## config.mk

```make
export PLATFORM = asap7
export DESIGN_NAME = uart_baud_gen_frac
export DESIGN_NICKNAME = d
export VERILOG_FILES = /design/src/rtl/uart_baud_gen_frac.sv
export SDC_FILE = /design/constraint.sdc
export NUM_CORES = 1
export LEC_CHECK = 0
export ABC_AREA = 1
export BUFFER_PORTS_ARGS = -buffer_cell BUFx2_ASAP7_75t_R
export CORE_UTILIZATION = 34
export CORNER = WC
export CTS_CLUSTER_DIAMETER = 20
export DETAILED_ROUTE_END_ITERATION = 10
export PLACE_DENSITY = 0.54
export SETUP_SLACK_MARGIN = 5.0
export SYNTH_ARGS = -nofsm -noshare
export SYNTH_HDL_FRONTEND = slang
export SYNTH_SLANG_ARGS = --single-unit
```

## constraint.sdc

```tcl
# times in ps, capacitances in fF
create_clock -name i_clk -period 1320 [get_ports i_clk]
set_input_delay 66 -clock i_clk [delete_from_list [all_inputs] [get_ports i_clk]]
set_output_delay 66 -clock i_clk [all_outputs]
set_load 5 [all_outputs]
```

## src/rtl/uart_baud_gen_frac.sv

```systemverilog
// Fractional oversampling baud-rate generator: oversample, mid-bit and bit strobes
// with glitch-free divisor reload and synchronous phase-align clear.
module uart_baud_gen_frac #(
  parameter int INT_WIDTH     = 16,
  parameter int FRAC_WIDTH    = 4,
  parameter int OS_RATE       = 16,
  parameter int RESET_DIV_INT = 1
) (
  input  logic                  i_clk,
  input  logic                  i_rst_n,
  input  logic                  i_en,
  input  logic                  i_clear,
  input  logic [INT_WIDTH-1:0]  i_div_int,
  input  logic [FRAC_WIDTH-1:0] i_div_frac,
  input  logic                  i_div_load,
  output logic                  o_os_tick,
  output logic                  o_mid_tick,
  output logic                  o_bit_tick,
  output logic                  o_div_err
);

  localparam int OS_W = $clog2(OS_RATE);
  localparam logic [INT_WIDTH-1:0]  INT_ZERO  = {INT_WIDTH{1'b0}};
  localparam logic [INT_WIDTH-1:0]  INT_ONE   = INT_WIDTH'(1);
  localparam logic [INT_WIDTH-1:0]  INT_RST   = INT_WIDTH'(RESET_DIV_INT);
  localparam logic [FRAC_WIDTH-1:0] FRAC_ZERO = {FRAC_WIDTH{1'b0}};
  localparam logic [OS_W-1:0]       OS_ZERO   = {OS_W{1'b0}};
  localparam logic [OS_W-1:0]       OS_ONE    = OS_W'(1);
  localparam logic [OS_W-1:0]       OS_LAST   = OS_W'(OS_RATE - 1);
  localparam logic [OS_W-1:0]       OS_MID    = OS_W'(OS_RATE / 2 - 1);

  logic [INT_WIDTH-1:0]  cyc_cnt_r, cyc_cnt_nxt_s;
  logic [FRAC_WIDTH-1:0] frac_acc_r, frac_acc_nxt_s;
  logic                  ext_r, ext_nxt_s;
  logic [OS_W-1:0]       os_cnt_r, os_cnt_nxt_s;
  logic [INT_WIDTH-1:0]  active_int_r, active_int_nxt_s;
  logic [FRAC_WIDTH-1:0] active_frac_r, active_frac_nxt_s;
  logic [INT_WIDTH-1:0]  pend_int_r, pend_int_nxt_s;
  logic [FRAC_WIDTH-1:0] pend_frac_r, pend_frac_nxt_s;
  logic                  pend_flag_r, pend_flag_nxt_s;
  logic                  os_tick_r, os_tick_nxt_s;
  logic                  mid_tick_r, mid_tick_nxt_s;
  logic                  bit_tick_r, bit_tick_nxt_s;
  logic                  div_err_r, div_err_nxt_s;

  logic [INT_WIDTH-1:0]  term_s;
  logic [FRAC_WIDTH:0]   frac_sum_s;
  logic                  hold_s, os_event_s, apply_s;

  // A zero divisor parks the counters; parking is also an apply point so a reload recovers.
  assign hold_s     = div_err_r | (active_int_r == INT_ZERO);
  assign term_s     = active_int_r - INT_ONE + INT_WIDTH'(ext_r);
  assign frac_sum_s = {1'b0, frac_acc_r} + {1'b0, active_frac_r};
  assign os_event_s = i_en & ~i_clear & ~hold_s & (cyc_cnt_r == term_s);
  assign apply_s    = i_clear | ~i_en | os_event_s | hold_s;

  // Next-state for phase counters, tick strobes and the divisor shadow registers.
  always_comb begin
    cyc_cnt_nxt_s     = cyc_cnt_r;
    frac_acc_nxt_s    = frac_acc_r;
    ext_nxt_s         = ext_r;
    os_cnt_nxt_s      = os_cnt_r;
    active_int_nxt_s  = active_int_r;
    active_frac_nxt_s = active_frac_r;
    pend_int_nxt_s    = pend_int_r;
    pend_frac_nxt_s   = pend_frac_r;
    pend_flag_nxt_s   = pend_flag_r;
    os_tick_nxt_s     = 1'b0;
    mid_tick_nxt_s    = 1'b0;
    bit_tick_nxt_s    = 1'b0;

    if (i_clear || (i_en && hold_s)) begin
      cyc_cnt_nxt_s  = INT_ZERO;
      os_cnt_nxt_s   = OS_ZERO;
      frac_acc_nxt_s = FRAC_ZERO;
      ext_nxt_s      = 1'b0;
    end else if (!i_en) begin
      cyc_cnt_nxt_s  = cyc_cnt_r;
    end else if (os_event_s) begin
      cyc_cnt_nxt_s                = INT_ZERO;
      {ext_nxt_s, frac_acc_nxt_s}  = frac_sum_s;
      os_cnt_nxt_s                 = (os_cnt_r == OS_LAST) ? OS_ZERO : os_cnt_r + OS_ONE;
      os_tick_nxt_s                = 1'b1;
      mid_tick_nxt_s               = (os_cnt_r == OS_MID);
      bit_tick_nxt_s               = (os_cnt_r == OS_LAST);
    end else begin
      cyc_cnt_nxt_s  = cyc_cnt_r + INT_ONE;
    end

    if (i_div_load) begin
      pend_int_nxt_s  = i_div_int;
      pend_frac_nxt_s = i_div_frac;
      if (apply_s) begin
        active_int_nxt_s  = i_div_int;
        active_frac_nxt_s = i_div_frac;
        pend_flag_nxt_s   = 1'b0;
      end else begin
        pend_flag_nxt_s   = 1'b1;
      end
    end else if (apply_s && pend_flag_r) begin
      active_int_nxt_s  = pend_int_r;
      active_frac_nxt_s = pend_frac_r;
      pend_flag_nxt_s   = 1'b0;
    end else begin
      pend_flag_nxt_s   = pend_flag_r;
    end

    div_err_nxt_s = (active_int_nxt_s == INT_ZERO);
  end

  // State and registered outputs.
  always_ff @(posedge i_clk or negedge i_rst_n) begin
    if (!i_rst_n) begin
      cyc_cnt_r     <= INT_ZERO;
      frac_acc_r    <= FRAC_ZERO;
      ext_r         <= 1'b0;
      os_cnt_r      <= OS_ZERO;
      active_int_r  <= INT_RST;
      active_frac_r <= FRAC_ZERO;
      pend_int_r    <= INT_ZERO;
      pend_frac_r   <= FRAC_ZERO;
      pend_flag_r   <= 1'b0;
      os_tick_r     <= 1'b0;
      mid_tick_r    <= 1'b0;
      bit_tick_r    <= 1'b0;
      div_err_r     <= 1'b0;
    end else begin
      cyc_cnt_r     <= cyc_cnt_nxt_s;
      frac_acc_r    <= frac_acc_nxt_s;
      ext_r         <= ext_nxt_s;
      os_cnt_r      <= os_cnt_nxt_s;
      active_int_r  <= active_int_nxt_s;
      active_frac_r <= active_frac_nxt_s;
      pend_int_r    <= pend_int_nxt_s;
      pend_frac_r   <= pend_frac_nxt_s;
      pend_flag_r   <= pend_flag_nxt_s;
      os_tick_r     <= os_tick_nxt_s;
      mid_tick_r    <= mid_tick_nxt_s;
      bit_tick_r    <= bit_tick_nxt_s;
      div_err_r     <= div_err_nxt_s;
    end
  end

  assign o_os_tick  = os_tick_r;
  assign o_mid_tick = mid_tick_r;
  assign o_bit_tick = bit_tick_r;
  assign o_div_err  = div_err_r;

endmodule

```

## asap7_excerpts/config.mk

```make
# From asap7/config.mk (excerpt)
# A value set with ?= is a default, which the design's own settings replace.
export DONT_USE_CELLS          = *x1p*_ASAP7* *xp*_ASAP7*
export DONT_USE_CELLS          += SDF* ICG*
export IO_PLACER_H             ?= M4
export IO_PLACER_V             ?= M5
export MIN_ROUTING_LAYER       ?= M2
export MIN_CLK_ROUTING_LAYER   ?= M4
export MAX_ROUTING_LAYER       ?= M7
```

## asap7_excerpts/tech.lef

```lef
# From asap7/lef/asap7_tech_1x_201209.lef (excerpt)
LAYER M1
  TYPE ROUTING ;
  DIRECTION VERTICAL ;
  PITCH 0.036 ;
  WIDTH 0.018 ;
END M1
LAYER M2
  TYPE ROUTING ;
  DIRECTION HORIZONTAL ;
  WIDTH 0.018 ;
  PITCH 0.045 0.036 ;
END M2
LAYER M3
  TYPE ROUTING ;
  DIRECTION VERTICAL ;
  PITCH 0.036 ;
  WIDTH 0.018 ;
END M3
LAYER M4
  TYPE ROUTING ;
  DIRECTION HORIZONTAL ;
  PITCH 0.048 ;
  WIDTH 0.024 ;
END M4
LAYER M5
  TYPE ROUTING ;
  DIRECTION VERTICAL ;
  PITCH 0.048 ;
  WIDTH 0.024 ;
END M5
LAYER M6
  TYPE ROUTING ;
  DIRECTION HORIZONTAL ;
  PITCH 0.064 ;
  WIDTH 0.032 ;
END M6
LAYER M7
  TYPE ROUTING ;
  DIRECTION VERTICAL ;
  PITCH 0.064 ;
  WIDTH 0.032 ;
  TYPE ROUTING ;
  DIRECTION VERTICAL ;
END M7
# From asap7/lef/asap7sc7p5t_28_R_1x_220121a.lef (excerpt)
SITE asap7sc7p5t
  CLASS CORE ;
  SIZE 0.054 BY 0.270 ;
END asap7sc7p5t
```

## asap7_excerpts/setRC.tcl

```tcl
# From asap7/setRC.tcl (excerpt)
# Resistance in kohm and capacitance in fF, per um of wire. Final timing uses extracted values instead.
set_layer_rc -layer M2 -resistance 4.62311E-02 -capacitance 1.84542E-01
set_layer_rc -layer M3 -resistance 3.63251E-02 -capacitance 1.53955E-01
set_layer_rc -layer M4 -resistance 2.03083E-02 -capacitance 1.89434E-01
set_layer_rc -layer M5 -resistance 1.93005E-02 -capacitance 1.71593E-01
set_layer_rc -layer M6 -resistance 1.18619E-02 -capacitance 1.76146E-01
set_layer_rc -layer M7 -resistance 1.25311E-02 -capacitance 1.47030E-01
set_wire_rc -signal -resistance 3.23151E-02 -capacitance 1.73323E-01
set_wire_rc -clock -resistance 5.13971E-02 -capacitance 1.44549E-01
```

## asap7_excerpts/cells.lib

```liberty
/* An excerpt, not the whole library; the values are those that the flow read. It holds, for a
   selection of cell families, the type with the most instances after synthesis of the first run. It
   also covers part of the worst setup path after layout of the first run. Delay tables are given
   for some arcs of that path, cut to the rows and columns near its slews and loads. Of an arc's
   conditions, only those that set its delay on the path are kept. The other tables are samples, cut
   to their first index points. Units and nominal conditions, the same in each file, are given once.
   Other cells, attributes and tables are omitted. */
/* asap7/lib/NLDM/asap7sc7p5t_INVBUF_RVT_SS_nldm_220122.lib.gz */
library (asap7sc7p5t_INVBUF_RVT_SS_nldm_211120) {
  delay_model : table_lookup;
  capacitive_load_unit (1,ff);
  leakage_power_unit : "1pW";
  time_unit : "1ps";
  voltage_unit : "1V";
  input_threshold_pct_fall : 50;
  input_threshold_pct_rise : 50;
  nom_temperature : 100;
  nom_voltage : 0.63;
  output_threshold_pct_fall : 50;
  output_threshold_pct_rise : 50;
  slew_lower_threshold_pct_fall : 10;
  slew_lower_threshold_pct_rise : 10;
  slew_upper_threshold_pct_fall : 90;
  slew_upper_threshold_pct_rise : 90;
  operating_conditions (PVT_0P63V_100C) {
    process : 1;
    temperature : 100;
    voltage : 0.63;
  }
  lu_table_template (delay_template_7x7_x1) {
    variable_1 : input_net_transition;
    variable_2 : total_output_net_capacitance;
  }
  cell (BUFx2_ASAP7_75t_R) {
    area : 0.0729;
    pin (Y) {
      direction : output;
      function : "A";
      max_capacitance : 92.16;
      timing () {
        related_pin : "A";
        timing_sense : positive_unate;
        timing_type : combinational;
        cell_rise (delay_template_7x7_x1) {
          index_1 ("160, 320");
          index_2 ("11.52, 23.04, 46.08");
          values ( \
            "95.437, 132.318, 205.994", \
            "115.442, 152.355, 226.391" \
          );
        }
      }
    }
    pin (A) {
      direction : input;
      capacitance : 0.5065;
      rise_capacitance : 0.5065;
      fall_capacitance : 0.506375;
    }
  }
  cell (INVx1_ASAP7_75t_R) {
    area : 0.04374;
    leakage_power () {
      value : 707.158;
    }
    pin (Y) {
      direction : output;
      function : "!A";
      max_capacitance : 46.08;
    }
    pin (A) {
      direction : input;
      capacitance : 0.578766;
      rise_capacitance : 0.578766;
      fall_capacitance : 0.578112;
    }
  }
}
/* asap7/lib/NLDM/asap7sc7p5t_OA_RVT_SS_nldm_211120.lib.gz */
library (asap7sc7p5t_OA_RVT_SS_nldm_211120) {
  lu_table_template (delay_template_7x7_x1) {
    variable_1 : input_net_transition;
    variable_2 : total_output_net_capacitance;
  }
  cell (OAI21x1_ASAP7_75t_R) {
    area : 0.11664;
    pin (Y) {
      direction : output;
      function : "(!A1 * !A2) + (!B)";
      max_capacitance : 46.08;
      timing () {
        related_pin : "A2";
        timing_sense : negative_unate;
        timing_type : combinational;
        cell_rise (delay_template_7x7_x1) {
          index_1 ("20, 40, 80");
          index_2 ("11.52, 23.04");
          values ( \
            "87.5827, 160.341", \
            "92.663, 165.4", \
            "102.907, 175.657" \
          );
        }
      }
    }
    pin (A1) {
      direction : input;
      capacitance : 1.02824;
      rise_capacitance : 1.02824;
      fall_capacitance : 1.01848;
    }
    pin (A2) {
      direction : input;
      capacitance : 0.874367;
      rise_capacitance : 0.874367;
      fall_capacitance : 0.872499;
    }
    pin (B) {
      direction : input;
      capacitance : 1.16756;
      rise_capacitance : 1.16664;
      fall_capacitance : 1.16756;
    }
  }
}
/* asap7/lib/NLDM/asap7sc7p5t_SEQ_RVT_SS_nldm_220123.lib */
library (asap7sc7p5t_SEQ_RVT_SS_nldm_220123) {
  lu_table_template (delay_template_7x7) {
    variable_1 : input_net_transition;
    variable_2 : total_output_net_capacitance;
  }
  power_lut_template (passive_power_template_7x1) {
    variable_1 : input_transition_time;
  }
  cell (DFFASRHQNx1_ASAP7_75t_R) {
    area : 0.37908;
    leakage_power () {
      value : 4004.39;
    }
    pin (QN) {
      direction : output;
      function : "IQN";
      max_capacitance : 46.08;
      timing () {
        related_pin : "CLK";
        timing_sense : non_unate;
        timing_type : rising_edge;
        cell_fall (delay_template_7x7) {
          index_1 ("20, 40");
          index_2 ("2.88, 5.76, 11.52");
          values ( \
            "109.433, 129.978, 162.66", \
            "116.347, 136.878, 169.595" \
          );
        }
      }
    }
    pin (CLK) {
      direction : input;
      capacitance : 0.433982;
      rise_capacitance : 0.433982;
      fall_capacitance : 0.433396;
      internal_power () {
        when : "(!D * !RESETN * !SETN * !QN)";
        rise_power (passive_power_template_7x1) {
          index_1 ("5, 10");
          values ( \
            "0.212268, 0.210696" \
          );
        }
      }
    }
    pin (D) {
      direction : input;
      capacitance : 0.527811;
      rise_capacitance : 0.527811;
      fall_capacitance : 0.521693;
    }
    pin (RESETN) {
      direction : input;
      capacitance : 0.704025;
      rise_capacitance : 0.704025;
      fall_capacitance : 0.701066;
    }
    pin (SETN) {
      direction : input;
      capacitance : 1.02641;
      rise_capacitance : 1.02641;
      fall_capacitance : 1.0259;
    }
    ff (IQN,IQNN) {
      clear : "!SETN";
      clocked_on : "CLK";
      next_state : "!D";
      preset : "!RESETN";
    }
  }
}
/* asap7/lib/NLDM/asap7sc7p5t_SIMPLE_RVT_SS_nldm_211120.lib.gz */
library (asap7sc7p5t_SIMPLE_RVT_SS_nldm_211120) {
  lu_table_template (delay_template_7x7_x1) {
    variable_1 : input_net_transition;
    variable_2 : total_output_net_capacitance;
  }
  power_lut_template (power_template_7x7_x1) {
    variable_1 : input_transition_time;
    variable_2 : total_output_net_capacitance;
  }
  cell (NAND2x1_ASAP7_75t_R) {
    area : 0.08748;
    leakage_power () {
      value : 1019.9;
    }
    pin (Y) {
      direction : output;
      function : "(!A) + (!B)";
      max_capacitance : 46.08;
      timing () {
        related_pin : "A";
        timing_sense : negative_unate;
        timing_type : combinational;
        cell_rise (delay_template_7x7_x1) {
          index_1 ("20, 40");
          index_2 ("0.72, 1.44");
          values ( \
            "20.3222, 25.1208", \
            "27.0473, 32.5429" \
          );
        }
      }
    }
    pin (A) {
      direction : input;
      capacitance : 0.924899;
      rise_capacitance : 0.924899;
      fall_capacitance : 0.89242;
    }
    pin (B) {
      direction : input;
      capacitance : 0.924444;
      rise_capacitance : 0.924352;
      fall_capacitance : 0.924444;
    }
  }
  cell (NOR2x1_ASAP7_75t_R) {
    area : 0.08748;
    leakage_power () {
      value : 1352.53;
    }
    pin (Y) {
      direction : output;
      function : "(!A * !B)";
      max_capacitance : 46.08;
      internal_power () {
        related_pin : "B";
        rise_power (power_template_7x7_x1) {
          index_1 ("5, 10");
          index_2 ("0.72, 1.44");
          values ( \
            "0.179063, 0.181669", \
            "0.174262, 0.177388" \
          );
        }
      }
    }
    pin (A) {
      direction : input;
      capacitance : 0.940205;
      rise_capacitance : 0.913092;
      fall_capacitance : 0.940205;
    }
    pin (B) {
      direction : input;
      capacitance : 0.955654;
      rise_capacitance : 0.955654;
      fall_capacitance : 0.953931;
    }
  }
  cell (NOR2x2_ASAP7_75t_R) {
    area : 0.1458;
    pin (Y) {
      direction : output;
      function : "(!A * !B)";
      max_capacitance : 92.16;
      timing () {
        related_pin : "B";
        timing_sense : negative_unate;
        timing_type : combinational;
        cell_rise (delay_template_7x7_x1) {
          index_1 ("20, 40");
          index_2 ("1.44, 2.88, 5.76");
          values ( \
            "16.6781, 21.4803, 30.8185", \
            "20.7427, 27.0768, 37.1449" \
          );
        }
      }
    }
    pin (A) {
      direction : input;
      capacitance : 1.81013;
      rise_capacitance : 1.75854;
      fall_capacitance : 1.81013;
    }
    pin (B) {
      direction : input;
      capacitance : 1.92722;
      rise_capacitance : 1.92722;
      fall_capacitance : 1.9247;
    }
  }
  cell (XOR2x1_ASAP7_75t_R) {
    area : 0.17496;
    pin (Y) {
      direction : output;
      function : "(A * !B) + (!A * B)";
      max_capacitance : 46.08;
      timing () {
        related_pin : "A";
        timing_sense : positive_unate;
        timing_type : combinational;
        when : "!B";
        cell_rise (delay_template_7x7_x1) {
          index_1 ("10, 20, 40");
          index_2 ("0.72, 1.44, 2.88");
          values ( \
            "26.5672, 31.5851, 41.1593", \
            "30.161, 35.1193, 44.6568", \
            "36.3141, 41.2453, 50.7428" \
          );
        }
      }
    }
    pin (A) {
      direction : input;
      capacitance : 1.40758;
      rise_capacitance : 1.40758;
      fall_capacitance : 1.39127;
    }
    pin (B) {
      direction : input;
      capacitance : 1.41527;
      rise_capacitance : 1.41527;
      fall_capacitance : 1.36887;
    }
  }
}
```

After elaboration in Yosys (flattened, before gate mapping)
Index checks and enable logic that the tools add are counted.
{"block": "word_totals", "ff_bits": 70, "inputBits": 25}
{"block": "classes", "n_addsub": 5, "n_eq_ne": 4, "mux": 31, "bitwise_logic": 10, "reduce_logical": 10}
{"cell": "2-to-1 mux 16 bit", "n": 6}
{"cell": "2-to-1 mux 4 bit", "n": 10}
{"cell": "logical NOT 16 bit", "n": 2}
{"cell": "adder 16 x 1 -> 16 bit", "n": 1}
{"cell": "adder 16 x 1 -> 16 bit, second input constant", "n": 1}
{"cell": "equality test 16 bit", "n": 1}
{"cell": "subtractor 16 x 1 -> 16 bit, second input constant", "n": 1}
{"cell": "2-to-1 mux 1 bit", "n": 15}
{"cell": "nonzero test 2 bit", "n": 3}
{"cell": "adder 4 x 4 -> 5 bit", "n": 1}
{"cell": "adder 4 x 1 -> 4 bit, second input constant", "n": 1}
{"cell": "equality test 4 x 3 -> 1 bit, second input constant", "n": 1}
{"cell": "equality test 4 bit, second input constant", "n": 1}
{"cell": "OR 1 bit", "n": 4}
{"cell": "AND reduction 2 bit", "n": 2}
{"cell": "AND 1 bit", "n": 3}
{"cell": "inverter 1 bit", "n": 3}
{"cell": "logical AND 1 bit", "n": 2}
{"cell": "!= test 2 x 1 -> 1 bit, second input constant", "n": 1}
{"cell": "logical OR 1 bit", "n": 1}

Longest topological paths before layout
Gate-level depths: netlist of the first run.
{"block": "logic_depth", "ltp_word": 11, "ltp_mapped": 17, "depth_no_buf": 16}

Least setup slack after synthesis of the first run
Ideal clock, no wire load.
{"block": "synth_path", "path_type": "register to register", "start": "register active_int_r[0]", "end": "register div_err_r (netlist: o_div_err)", "setup_time_ps": 35.0, "arrival_ps": 597.5, "t_required_ps": 1285.0, "slack_ps": 687.5, "stages_incl_launch_ff": 17, "path_buffers": 1, "period_less_slack_ps": 632.5, "path_cell_list": "DFFASRHQNx1 > NAND2x2 > NOR2x2 > NAND2x2 > XOR2x1 > AND2x2 > OAI21x1 > NOR2x2 > NAND2x2 > OAI21x1 > BUFx4f > AOI21x1 > NOR2x1 > NAND2x1 > NOR2x1 > NAND2x1 > NOR2x1"}
{"block": "synth_via", "elab_chain_len": 11, "elab_cells_between_ends": 15, "cone_classes": "2 x add/sub; 1 x eq/ne; 3 x mux; 6 x bitwise; 3 x reduce/logical"}
{"item": "from (decl)", "line_no": "36", "source": "logic [INT_WIDTH-1:0] active_int_r, active_int_nxt_s;"}
{"item": "from (signal assigned)", "line_no": "132", "source": "active_int_r <= active_int_nxt_s;"}
{"item": "branches (longest 9 deep; another with subtractor 16 x 1 -> 16 bit)"}
{"item": "2-to-1 mux 16 bit *", "line_no": "90", "source": "if (i_div_load) begin"}
{"item": "logical NOT 16 bit *", "line_no": "108", "source": "div_err_nxt_s = (active_int_nxt_s == INT_ZERO);"}
{"item": "via div_err_nxt_s", "line_no": "44", "source": "logic div_err_r, div_err_nxt_s;"}
{"item": "to (signal assigned)", "line_no": "140", "source": "div_err_r <= div_err_nxt_s;"}
{"item": "to (decl)", "line_no": "44"}
Mark *: on every way through the listed nets, which the timed path passes.
A chain may end at the register's enable or synchronous reset.

Final worst setup path of the first run
Same ends and word-level chain as after synthesis.

Use of the excerpt's cells after synthesis of the first run
{"lib_cell": "DFFASRHQNx1", "n": 70, "area_um2": 26.536}
{"lib_cell": "NOR2x1", "n": 67, "area_um2": 5.861}
{"lib_cell": "INVx1", "n": 63, "area_um2": 2.756}
{"lib_cell": "NAND2x1", "n": 60, "area_um2": 5.249}
{"lib_cell": "BUFx2", "n": 13, "area_um2": 0.948}
{"lib_cell": "NOR2x2", "n": 8, "area_um2": 1.166}
{"lib_cell": "OAI21x1", "n": 8, "area_um2": 0.933}
{"lib_cell": "XOR2x1", "n": 3, "area_um2": 0.525}
{"lib_cell": "types not in the excerpt (25)", "n": 174, "area_um2": 20.747}
{"lib_cell": "total", "n": 466, "area_um2": 64.721}

Slew, load and delay along the final worst setup path of the first run
Extracted parasitics: loads include the wires, and delays are computed at the effective capacitance, not at the whole load.
{"block": "layout_launch", "path_type": "register to register", "launch_clk_at_ps": 92.2}
{"lib_cell": "DFFASRHQNx1", "pins": "CLK -> QN", "edge_in_out": "rise -> fall", "wire_delay_in_ps": 0.0, "input_transition_ps": 34.5, "fanout": 4, "output_load_fF": 5.17, "cell_delay_ps": 130.6, "t_out_ps": 222.9}
{"lib_cell": "NAND2x2", "pins": "B -> Y", "edge_in_out": "fall -> rise", "wire_delay_in_ps": 0.3, "input_transition_ps": 84.6, "fanout": 5, "output_load_fF": 7.15, "cell_delay_ps": 58.7, "t_out_ps": 281.9}
{"lib_cell": "NOR2x2", "pins": "A -> Y", "edge_in_out": "rise -> fall", "wire_delay_in_ps": 0.6, "input_transition_ps": 72.5, "fanout": 3, "output_load_fF": 5.12, "cell_delay_ps": 44.2, "t_out_ps": 326.7}
{"lib_cell": "NAND2x2", "pins": "A -> Y", "edge_in_out": "fall -> rise", "wire_delay_in_ps": 0.4, "input_transition_ps": 46.5, "fanout": 2, "output_load_fF": 2.44, "cell_delay_ps": 32.5, "t_out_ps": 359.5}
{"lib_cell": "XOR2x1", "pins": "A -> Y", "edge_in_out": "rise -> rise", "wire_delay_in_ps": 0.1, "input_transition_ps": 34.7, "fanout": 2, "output_load_fF": 1.54, "cell_delay_ps": 40.2, "t_out_ps": 399.8}
{"lib_cell": "AND2x2", "pins": "B -> Y", "edge_in_out": "rise -> rise", "wire_delay_in_ps": 0.0, "input_transition_ps": 36.0, "fanout": 1, "output_load_fF": 0.96, "cell_delay_ps": 36.0, "t_out_ps": 435.9}
{"lib_cell": "OAI21x1", "pins": "A2 -> Y", "edge_in_out": "rise -> fall", "wire_delay_in_ps": 0.1, "input_transition_ps": 16.7, "fanout": 1, "output_load_fF": 2.18, "cell_delay_ps": 20.5, "t_out_ps": 456.4}
{"lib_cell": "NOR2x2", "pins": "B -> Y", "edge_in_out": "fall -> rise", "wire_delay_in_ps": 0.3, "input_transition_ps": 32.8, "fanout": 1, "output_load_fF": 1.98, "cell_delay_ps": 21.4, "t_out_ps": 478.1}
{"lib_cell": "NAND2x2", "pins": "A -> Y", "edge_in_out": "rise -> fall", "wire_delay_in_ps": 0.2, "input_transition_ps": 26.7, "fanout": 2, "output_load_fF": 3.68, "cell_delay_ps": 21.0, "t_out_ps": 499.4}
{"lib_cell": "OAI21x1", "pins": "A2 -> Y", "edge_in_out": "fall -> rise", "wire_delay_in_ps": 0.5, "input_transition_ps": 27.9, "fanout": 14, "output_load_fF": 13.85, "cell_delay_ps": 102.9, "t_out_ps": 602.7}
{"lib_cell": "BUFx2", "pins": "A -> Y", "edge_in_out": "rise -> rise", "wire_delay_in_ps": 2.1, "input_transition_ps": 214.1, "fanout": 21, "output_load_fF": 18.64, "cell_delay_ps": 123.1, "t_out_ps": 727.9}
{"lib_cell": "AND2x2", "pins": "B -> Y", "edge_in_out": "rise -> rise", "wire_delay_in_ps": 4.2, "input_transition_ps": 147.9, "fanout": 1, "output_load_fF": 0.94, "cell_delay_ps": 57.0, "t_out_ps": 789.2}
{"lib_cell": "NOR2x1", "pins": "A -> Y", "edge_in_out": "rise -> fall", "wire_delay_in_ps": 0.0, "input_transition_ps": 19.9, "fanout": 2, "output_load_fF": 1.71, "cell_delay_ps": 22.3, "t_out_ps": 811.5}
{"lib_cell": "NAND2x1", "pins": "A -> Y", "edge_in_out": "fall -> rise", "wire_delay_in_ps": 0.1, "input_transition_ps": 27.8, "fanout": 1, "output_load_fF": 0.93, "cell_delay_ps": 24.4, "t_out_ps": 836.0}
{"lib_cell": "NOR2x1", "pins": "A -> Y", "edge_in_out": "rise -> fall", "wire_delay_in_ps": 0.0, "input_transition_ps": 26.4, "fanout": 1, "output_load_fF": 1.08, "cell_delay_ps": 21.4, "t_out_ps": 857.4}
{"lib_cell": "NAND2x1", "pins": "A -> Y", "edge_in_out": "fall -> rise", "wire_delay_in_ps": 0.1, "input_transition_ps": 21.2, "fanout": 1, "output_load_fF": 1.00, "cell_delay_ps": 22.6, "t_out_ps": 880.1}
{"lib_cell": "NOR2x1", "pins": "A -> Y", "edge_in_out": "rise -> fall", "wire_delay_in_ps": 0.1, "input_transition_ps": 25.7, "fanout": 1, "output_load_fF": 0.60, "cell_delay_ps": 18.5, "t_out_ps": 898.7}
{"block": "layout_capture", "arrival_ps": 898.8, "t_required_ps": 1406.3, "slack_ps": 507.5}

==> results of run 1 <==
cell families after synthesis:
logic type      Yosys count  synth area share
fa+ha+maj                 3          0.009462
compound gates           85            0.1415
flops                    70            0.4100
buf+inv                  82           0.06803
xor+xnor                 24           0.06015
simple gates            201            0.3102
other cells               1         0.0006758
state kept, by name, summed over array words and instances, names as in the netlist, 4 cells and up:
| signal | flops |
|---|---|
| active_int_r | 16 |
| os_cnt_r | 4 |
| active_frac_r | 4 |
| cyc_cnt_r | 16 |
| frac_acc_r | 4 |
| pend_int_r | 16 |
| pend_frac_r | 4 |
cell type report:
| class | count | area share |
|---|---|---|
| well taps | 100 | 0.03898 |
| inverters | 64 | 0.03761 |
| multi-input cells | 313 | 0.4510 |
| clock inverters | 3 | 0.003898 |
| repair buffers | 53 | 0.05184 |
| clock buffers | 13 | 0.02105 |
| flip-flops and latches | 70 | 0.3547 |
| tie cells | 70 | 0.04093 |
worst max-delay path, delay by kind of cell, from the launching register on:
family	cells	cell delay, ps
compound gates	2	123
xor+xnor	1	40
simple gates	12	380
flops	1	131
buf+inv	1	123
per-layer routing:
metal / global-route usage / routed length [microns] / up-vias / share of wire
M7: 0 / 0 / - / 0
M6: 0 / 0 / 0 / 0
M5: 0.01190 / 20 / 0 / 0.018
M4: 0.02369 / 59 / 20 / 0.055
M3: 0.1129 / 534 / 108 / 0.49
M2: 0.1314 / 467 / 2190 / 0.43
M1: - / - / 1612 / -
path summary, 6_finish.rpt:
check,startpoint,to,slack [ps],cells after the start
worst min register to register,frac_acc_r[3],frac_acc_r[3],85,1
max in group asynchronous,i_rst_n,active_frac_r[3],1109,3
worst min-delay path,i_rst_n,cyc_cnt_r[7],18,2
min in group i_clk,i_div_int[3],pend_int_r[3],23,3
worst max register to register,active_int_r[0],o_div_err,508,16
worst max-delay path,active_int_r[0],o_div_err,508,16
stage by stage:
stage,hold WS [ps],setup WS (ps)
after global routing,13.44,466.6
after global placement,83.88,517.0
after detailed placement,85.16,507.2
after CTS,0.1159,501.1
final,18.47,507.5
after floorplan,23.16,687.5
report_power, final:
group          switching (uW)  internal [uW]  total [uW]
combinational            16.9           13.3        30.7
sequential               4.14           38.0        42.3
clock                    18.1           18.1        36.3
total                    39.1           69.5         109
cells in the final DEF (no fill, tap or decap), types with 6 or more instances in the layout:
| master | instances |
|---|---|
| TIEHIx1_ASAP7_75t_R | 70 |
| AOI21x1_ASAP7_75t_R | 22 |
| AO22x1_ASAP7_75t_R | 15 |
| AND3x1_ASAP7_75t_R | 22 |
| BUFx4_ASAP7_75t_R | 9 |
| AND2x4_ASAP7_75t_R | 11 |
| BUFx2_ASAP7_75t_R | 53 |
| AND2x2_ASAP7_75t_R | 11 |
| NOR2x2_ASAP7_75t_R | 8 |
| DFFASRHQNx1_ASAP7_75t_R | 70 |
| XOR2x2_ASAP7_75t_R | 16 |
| NOR2x1_ASAP7_75t_R | 67 |
| NAND2x2_ASAP7_75t_R | 6 |
| OAI21x1_ASAP7_75t_R | 8 |
| NAND2x1_ASAP7_75t_R | 60 |
| INVx1_ASAP7_75t_R | 63 |
| AO21x1_ASAP7_75t_R | 33 |
timing repair:
| item | CTS | global route |
|---|---|---|
| hold endpoints to repair | 19 | 5 |
| hold buffers | 19 | 2 |
| setup endpoints to repair | 0 | 0 |
==> metrics, run 1 <==
slew at the pin closest to its max-slew limit between 200 and 250 ps; CTS max path bufs 2; maximum fanout along the worst path 21; design area 74.81 sq um; mean area per synthesized cell about 0.14 sq um; number of different library cells in the post-synthesis netlist 33; number of CTS-inserted buffers 9; most instantiated flip-flop cell in the synthesis netlist DFFASRHQNx1_ASAP7_75t_R; Die Wd ~16 microns; number of global-route vias before repair roughly 3800; Sinks on Clock Net 70; result of the run finished, final reports clean; area of the core region 185.9 sq um; total area of multi-input combinational cells 33.74 sq um; total instance count after detailed placement approximately 650; die area 249.5 sq um; wire length after detailed routing 1082 microns; Synth top cells by count DFFASRHQNx1_ASAP7_75t_R (70), NOR2x1_ASAP7_75t_R (67), INVx1_ASAP7_75t_R (63); GR Overflow Total 0; Avg Vias per Cell between 5 and 6; top cell type by total area after synthesis DFFASRHQNx1_ASAP7_75t_R; area post-placement slightly above 70 sq um; Arrival @ worst endpoint ~900 ps; HPWL reported at the end of detailed placement 832.9 microns; Slew Limit Fails 0; leak pwr roughly 0.65 uW; global placement routability congestion between 0.5 and 0.6; Clock H-tree levels 3; global-route wire length before repair around 1800 microns; area share of the largest cell type after synthesis 0.4100; number of setup violations in the final report 0; root cell of the clock tree BUFx4_ASAP7_75t_R; starting density of the core 0.3482; Pre-Repair DR Iteration Count 3; filler instances about 940; final hold violation count 0; minimum clock period after layout just over 800 ps; clock skew after layout approximately 6.3 ps; register bit count reported by yosys 70; final sum of negative setup slack 0 ps; number of buffer cells added on primary ports 28; vias around 3900; combined flip-flop and latch cell area between 20 and 30 sq um; fraction of the yosys area taken by sequential cells 0.4100; most numerous cell in the Yosys netlist DFFASRHQNx1_ASAP7_75t_R; post-route antenna net violation count 0; count of unresolved DRC violations after routing 0; maximum resistive drop on vdd 0.0004885 V; layout overhead on the synthesized area 15.59%; insertion delay of the later-clocked pin in the worst-skew pair roughly 93 ps; row count 50; cts repair resizes 0; cell count after synthesis 466; crit-path cells NAND2x2 > NOR2x2 > NAND2x2 > XOR2x1 > AND2x2 > OAI21x1 > NOR2x2 > NAND2x2 > OAI21x1 > BUFx2 > AND2x2 > NOR2x1 > NAND2x1 > NOR2x1 > NAND2x1 > NOR2x1; count of routing violations after the opening detailed-route iteration 108; PnR Total Power roughly 110 uW; post-synthesis instance area ~65 sq um; total of warnings raised by yosys 1; power density over the cells ~1500 nW/um^2; Crit Path Class flop to flop; Critical-path top delay cell DFFASRHQNx1_ASAP7_75t_R; number of maximum-capacitance violations 0; clock tree from TritonCTS done; cell types with the largest area share after synthesis DFFASRHQNx1_ASAP7_75t_R (41%), NOR2x1_ASAP7_75t_R (9.1%), NAND2x1_ASAP7_75t_R (8.1%); normalized max-slew margin 0.3138; vertical extent of the die 15.80 microns; share of the cycle needed by the critical path after routing 0.6155; final instance count without filler cells ~690; RSZ-0062 raised after global routing false; GR Util All Layers 0.05723; ports placed on the boundary 29; CP startpoint kind flop; postcts setup bufs 0; antenna cells 0; category of the worst setup path capture point flop; min-delay worst type input port to async pin; maximum number of pins on one net before global-route repair 42; async set or reset register ratio after synthesis 1.000; Worst EP required 1406 ps; number of nets in the layout 609; routed wire length per instance between 1.5 and 2 microns; fraction of final layout cells with drive strength greater than 1 0.2304; final core occ 0.4024; Reg clk slew, reported paths 34 ps; top achievable clock speed around 1200 MHz; slowest stage delay, CP between 100 and 150 ps
Note: power is estimated with default switching activity, not from simulation.
==> run 2: changes to the inputs <==
==> constraint.sdc (replaced) <==
# times in ps, capacitances in fF
create_clock -name i_clk -period 760 [get_ports i_clk]
set_input_delay 38 -clock i_clk [delete_from_list [all_inputs] [get_ports i_clk]]
set_output_delay 38 -clock i_clk [all_outputs]
set_load 5 [all_outputs]
==> run 2 against run 1 <==
- final cell count rose by 3.8%
- critical path depth rose by 1
- routed wire length rose by 1.8%
- sequential power rose by 73%
- sequential share of layout area fell by 1.1 points
==> metrics, run 2 (same netlist as run 1, synthesis figures left out) <==
result of the run finished, final reports clean; Worst EP required about 830 ps; number of maximum-capacitance violations 0; vias approximately 4000; Clock H-tree levels 3; antenna cells 0; Sinks on Clock Net 70; M4 GRT Util 0.01654; number of buffer cells added on primary ports 28; min-delay worst type input port to flop; final hold violation count 0; area of the core region between 150 and 200 sq um; insertion delay of the later-clocked pin in the worst-skew pair roughly 96 ps; wire length after detailed routing 1101 microns; postcts setup bufs 0; global-route wire length before repair 1873 microns; combined flip-flop and latch cell area about 27 sq um; ports placed on the boundary 29; Top Usage Layer GRT M2; Global Route M2 Usage 0.1414; maximum fanout along the worst path 34; cell family with the largest share of critical-path delay simple AND/OR/NAND/NOR gates; Avg Vias per Cell 5.649; minimum clock period after layout 704.1 ps; Crit Path Class flop to flop; CTS max path bufs 2; maximum resistive drop on vdd between 0.0008 and 0.0009 V; filler instances between 900 and 1000; row count 50; GR Overflow Total 0; share of the cycle needed by the critical path after routing 0.9264; count of unresolved DRC violations after routing 0; CP startpoint kind flop; Arrival @ worst endpoint between 700 and 800 ps; number of global-route vias before repair around 4000; maximum number of pins on one net before global-route repair 56; final sum of negative setup slack 0 ps; number of nets in the layout about 640; final core occ 0.4148; CP dominant cell by count NAND2x1_ASAP7_75t_R; global placement routability congestion 0.5390; largest registers active_int_r: 16 flops, cyc_cnt_r: 16 flops, pend_int_r: 16 flops; slowest stage delay, CP 132 ps; starting density of the core 0.3482; total area of multi-input combinational cells about 34 sq um; Pre-Repair DR Iteration Count 2; most frequent standard cell in the layout excluding fill and tap cells BUFx2_ASAP7_75t_R; GR Util All Layers 0.05850; Reg clk slew, reported paths roughly 40 ps; vertical extent of the die between 15 and 20 microns; crit-path cells NAND2x2 > NOR2x2 > NAND2x2 > NAND2x1 > NAND2x1 > OAI21x1 > OAI21x1 > NOR2x2 > NAND2x2 > OAI21x1 > BUFx5 > AND2x2 > NOR2x1 > NAND2x1 > NOR2x1 > NAND2x1 > NOR2x1; HPWL reported at the end of detailed placement 822.3 microns; M3 demand-to-capacity share in global routing 0.1108; routed wire length per instance 1.546 microns; die area roughly 250 sq um; number of CTS-inserted buffers 9; FF-to-FF setup slack 56 ps; Die Wd about 16 microns; number of setup violations in the final report 0; slew at the pin closest to its max-slew limit 217.9 ps; clock skew after layout about 7.2 ps; Critical-path top delay cell DFFASRHQNx1_ASAP7_75t_R; category of the worst setup path capture point flop; count of routing violations after the opening detailed-route iteration between 60 and 70; fraction of final layout cells with drive strength greater than 1 0.2631; post-route antenna net violation count 0; number of buffers inserted by hold repair at cts between 40 and 50; leak pwr about 0.68 uW; top achievable clock speed around 1400 MHz; Slew Limit Fails 0; normalized max-slew margin 0.3192; power density over the cells roughly 2400 nW/um^2; leading cell types in the layout, fill and taps excluded BUFx2_ASAP7_75t_R (74), DFFASRHQNx1_ASAP7_75t_R (70), TIEHIx1_ASAP7_75t_R (70), NOR2x1_ASAP7_75t_R (67), INVx1_ASAP7_75t_R (63); layout overhead on the synthesized area 19.15%; clock tree from TritonCTS done; RSZ-0062 raised after global routing false; count of buffering cells on the critical path with inverters included 1; root cell of the clock tree BUFx4_ASAP7_75t_R
[run 2: layout make-up]
| class | count | share of cell area |
|---|---|---|
| Tap cell | 100 | 0.03781 |
| Clock buffer | 9 | 0.01191 |
| Sequential cell | 70 | 0.3441 |
| Tie cell | 70 | 0.03971 |
| Timing Repair Buffer | 79 | 0.07676 |
| Multi-Input combinational cell | 313 | 0.4375 |
| Clock inverter | 7 | 0.01569 |
| Inverter | 64 | 0.03649 |
[run 2: path summary, 6_finish.rpt]
path / cells after the start / startpoint / endpoint
min in group asynchronous: 5 / i_rst_n / active_int_r[0]
worst max register to register: 17 / active_int_r[0] / o_div_err
max in group asynchronous: 5 / i_rst_n / pend_frac_r[3]
worst max-delay path: 17 / active_int_r[0] / o_div_err
worst min-delay path: 4 / i_div_load / pend_flag_r
worst min register to register: 1 / frac_acc_r[3] / frac_acc_r[3]
[run 2: worst register-to-register path: stages (launching register included)]
cell and delay, ps:
DFFASRHQNx1_ASAP7_75t_R 132, NAND2x2_ASAP7_75t_R 59, NOR2x2_ASAP7_75t_R 46, NAND2x2_ASAP7_75t_R 37, NAND2x1_ASAP7_75t_R 30, NAND2x1_ASAP7_75t_R 26
OAI21x1_ASAP7_75t_R 22, OAI21x1_ASAP7_75t_R 20, NOR2x2_ASAP7_75t_R 26, NAND2x2_ASAP7_75t_R 30, OAI21x1_ASAP7_75t_R 19, BUFx5_ASAP7_75t_R 63
AND2x2_ASAP7_75t_R 69, NOR2x1_ASAP7_75t_R 24, NAND2x1_ASAP7_75t_R 20, NOR2x1_ASAP7_75t_R 21, NAND2x1_ASAP7_75t_R 17, NOR2x1_ASAP7_75t_R 17
[run 2: power breakdown]
group / switching (uW) / internal [uW]
Sequential: 7.08 / 65.9
Combinational: 29.7 / 24.6
Clock: 38.0 / 22.1
[run 2: per-layer routing]
metal	up-vias	part of all wire	wire, microns
M5	0	0.024	26
M7	-	0	0
M4	20	0.045	50
M3	101	0.47	519
M6	0	0	0
M1	1663	-	-
M2	2238	0.46	504
[run 2: metrics by stage]
stage	instances	setup WS [ps]	hold slack, ps	power (uW)	area [sq um]
floorplan	535	127.5	-4.842	119.7	67.74
global placement	650	63.23	74.88	126.8	71.56
detailed placement	650	58.44	75.01	127.2	71.56
CTS	712	51.22	3.698	190.7	77.11
global route	712	25.95	3.122	196.8	77.11
finish	712	55.92	7.239	188.2	77.11
==> run 3: changes to the inputs <==
--- a/config.mk
+++ b/config.mk
@@ -5,7 +5,6 @@
 export SDC_FILE = /design/constraint.sdc
 export NUM_CORES = 1
 export LEC_CHECK = 0
-export ABC_AREA = 1
 export BUFFER_PORTS_ARGS = -buffer_cell BUFx2_ASAP7_75t_R
 export CORE_UTILIZATION = 34
 export CORNER = WC
==> run 3 against run 2 <==
- register-to-register slack worse by 5 ps
- core utilization decreased by 0.22 points
- critical path depth fell by 7
- clock skew down 0.32 ps
- cell area is 5.2% lower
- via count up 2.9%
- non-clock buffer count increased by 10
==> metrics, run 3 <==
count of routing violations after the opening detailed-route iteration 100; final sum of negative setup slack 0 ps; share of the cycle needed by the critical path after routing 0.9326; cell count after synthesis ~400; GR Overflow Total 0; insertion delay of the later-clocked pin in the worst-skew pair between 90 and 100 ps; vias a little over 4000; Avg Vias per Cell around 6.4; number of CTS-inserted buffers 9; fraction of the yosys area taken by sequential cells 0.4308; number of setup violations in the final report 0; Crit. Startpoint active_int_r[1]; min-delay worst type input port to async pin; category of the worst setup path capture point flop; Reg clk slew, reported paths 36 ps; async set or reset register ratio after synthesis 1.000; minimum clock period after layout around 710 ps; maximum number of pins on one net before global-route repair 43; row count 49; top achievable clock speed between 1000 and 1500 MHz; Pre-Repair DR Iteration Count 3; count of unresolved DRC violations after routing 0; vertical extent of the die 15.46 microns; die area ~240 sq um; total instance count after detailed placement between 500 and 600; Synth top cells by count DFFASRHQNx1_ASAP7_75t_R (70), NAND2x1_ASAP7_75t_R (45), AND3x1_ASAP7_75t_R (32); Worst EP required 824 ps; number of buffer cells added on primary ports 28; cell types with the largest area share after synthesis DFFASRHQNx1_ASAP7_75t_R (43%), NAND2x1_ASAP7_75t_R (6.4%), AND3x1_ASAP7_75t_R (4.5%); starting density of the core 0.3477; top cell type by total area after synthesis DFFASRHQNx1_ASAP7_75t_R; area post-placement between 60 and 70 sq um; area of the core region ~180 sq um; Slew Limit Fails 0; mean area per synthesized cell 0.1536 sq um; layout overhead on the synthesized area 18.68%; number of cells traversed by the worst register-to-register path 10; final hold violation count 0; maximum fanout along the worst path 11; number of global-route vias before repair 3911; number of nets in the layout around 570; CP startpoint kind flop; Crit Path Class flop to flop; most frequent standard cell in the layout excluding fill and tap cells BUFx2_ASAP7_75t_R; ports placed on the boundary 29; wire length after detailed routing around 1200 microns; startpoint of the most critical register-to-register path active_int_r[1]; post-synthesis instance area between 60 and 70 sq um; RSZ-0062 raised after global routing false; number of maximum-capacitance violations 0; design area ~73 sq um; total of warnings raised by yosys 1; Sinks on Clock Net 70; register bit count reported by yosys 70; cts repair resizes 0; power density over the cells between 2000 and 3000 nW/um^2; root cell of the clock tree BUFx4_ASAP7_75t_R; area share of the largest cell type after synthesis 0.4308; clock tree from TritonCTS done; global-route wire length before repair 1910 microns; leak pwr roughly 0.66 uW; number of buffers inserted by hold repair at cts 42; largest registers active_int_r: 16 flops, cyc_cnt_r: 16 flops, pend_int_r: 16 flops; most instantiated flip-flop cell in the synthesis netlist DFFASRHQNx1_ASAP7_75t_R; Arrival @ worst endpoint about 770 ps; post-route antenna net violation count 0; global placement routability congestion between 0.5 and 0.6; slew at the pin closest to its max-slew limit 207.4 ps; Clock H-tree levels 3; final instance count without filler cells between 600 and 700; PnR Total Power about 190 uW; leading cell types in the layout, fill and taps excluded BUFx2_ASAP7_75t_R (88), DFFASRHQNx1_ASAP7_75t_R (70), TIEHIx1_ASAP7_75t_R (70), NAND2x1_ASAP7_75t_R (45), AND3x1_ASAP7_75t_R (32); HPWL reported at the end of detailed placement 890.4 microns; clock skew after layout roughly 6.9 ps; result of the run finished, final reports clean; normalized max-slew margin 0.3517; fraction of final layout cells with drive strength greater than 1 0.3412; GR Util All Layers 0.06218; Die Wd around 15 microns; CTS max path bufs 2; antenna cells 0; maximum resistive drop on vdd approximately 0.00073 V; most numerous cell in the Yosys netlist DFFASRHQNx1_ASAP7_75t_R; number of different library cells in the post-synthesis netlist 40; postcts setup bufs 0; routed wire length per instance approximately 1.8 microns
-- run 3: cell types whose count changed after synthesis, moves of 14 or more --
| cell | before | now |
|---|---|---|
| NOR2x1_ASAP7_75t_R | 67 | 15 |
| INVx1_ASAP7_75t_R | 63 | 21 |
| AO21x1_ASAP7_75t_R | 33 | 13 |
| OA21x2_ASAP7_75t_R | 3 | 23 |
| AOI21x1_ASAP7_75t_R | 22 | 6 |
| NAND2x1_ASAP7_75t_R | 60 | 45 |
| OAI21x1_ASAP7_75t_R | 8 | 23 |
| OAI22x1_ASAP7_75t_R | 1 | 15 |
-- run 3: cell type report --
class,count,area (sq um)
clock buffers,12,1.400
clock inverters,4,0.3353
fillers,900,104.1
inverters,22,1.064
multi-input cells,281,31.33
flip-flops and latches,70,26.54
well taps,98,2.858
tie cells,70,3.062
repair buffers,89,6.517
-- run 3: layer usage --
| layer | track usage | wire, microns |
|---|---|---|
| M5 | 0.01898 | 26 |
| M6 | 0 | 0 |
| M7 | 0 | 0 |
| M2 | 0.1460 | 502 |
| M4 | 0.01940 | 61 |
| M3 | 0.1204 | 564 |
-- run 3: per-stage QoR --
| stage | utilization | hold WS, ps | setup WS, ps |
|---|---|---|---|
| 3_5_place_dp | 0.3835 | 77.56 | 55.68 |
| 5_1_grt | 0.4126 | 11.38 | 29.97 |
| 4_1_cts | 0.4106 | 0.3680 | 50.37 |
| 6_report | 0.4126 | 16.97 | 51.26 |
| 3_3_place_gp | 0.3835 | 76.50 | 62.33 |
| 2_1_floorplan | - | -4.842 | 75.91 |
-- run 3: worst max-delay path, cell delays in order (launching register included) --
cell and delay, ps:
DFFASRHQNx1_ASAP7_75t_R 120, AND5x2_ASAP7_75t_R 96, AND4x1_ASAP7_75t_R 70, XNOR2x2_ASAP7_75t_R 64, OR3x1_ASAP7_75t_R 44, OR5x1_ASAP7_75t_R 66
OR3x1_ASAP7_75t_R 74, INVx8_ASAP7_75t_R 22, AND4x1_ASAP7_75t_R 58, AND2x4_ASAP7_75t_R 35, OA21x2_ASAP7_75t_R 30
-- run 3: path summary, 6_finish.rpt --
path / slack, ps / to
worst max-delay path: 51 / os_cnt_r[3]
worst min-delay path: 17 / active_int_r[6]
worst max register to register: 51 / os_cnt_r[3]
worst min register to register: 82 / pend_int_r[6]
max in group asynchronous: 561 / cyc_cnt_r[0]
min in group i_clk: 17 / pend_frac_r[1]
-- run 3: report_power, final --
| group | total (uW) | switching (uW) | internal [uW] |
|---|---|---|---|
| combinational | 57.0 | 29.5 | 27.1 |
| sequential | 75.6 | 7.87 | 67.6 |
| clock | 59.6 | 31.3 | 28.3 |
-- run 3: cell families after synthesis --
logic type,share of synthesized area
compound gates,0.1870
fa+ha+maj,0.009941
flops,0.4308
other cells,0.0007101
xor+xnor,0.06556
buf+inv,0.05988
simple gates,0.2462
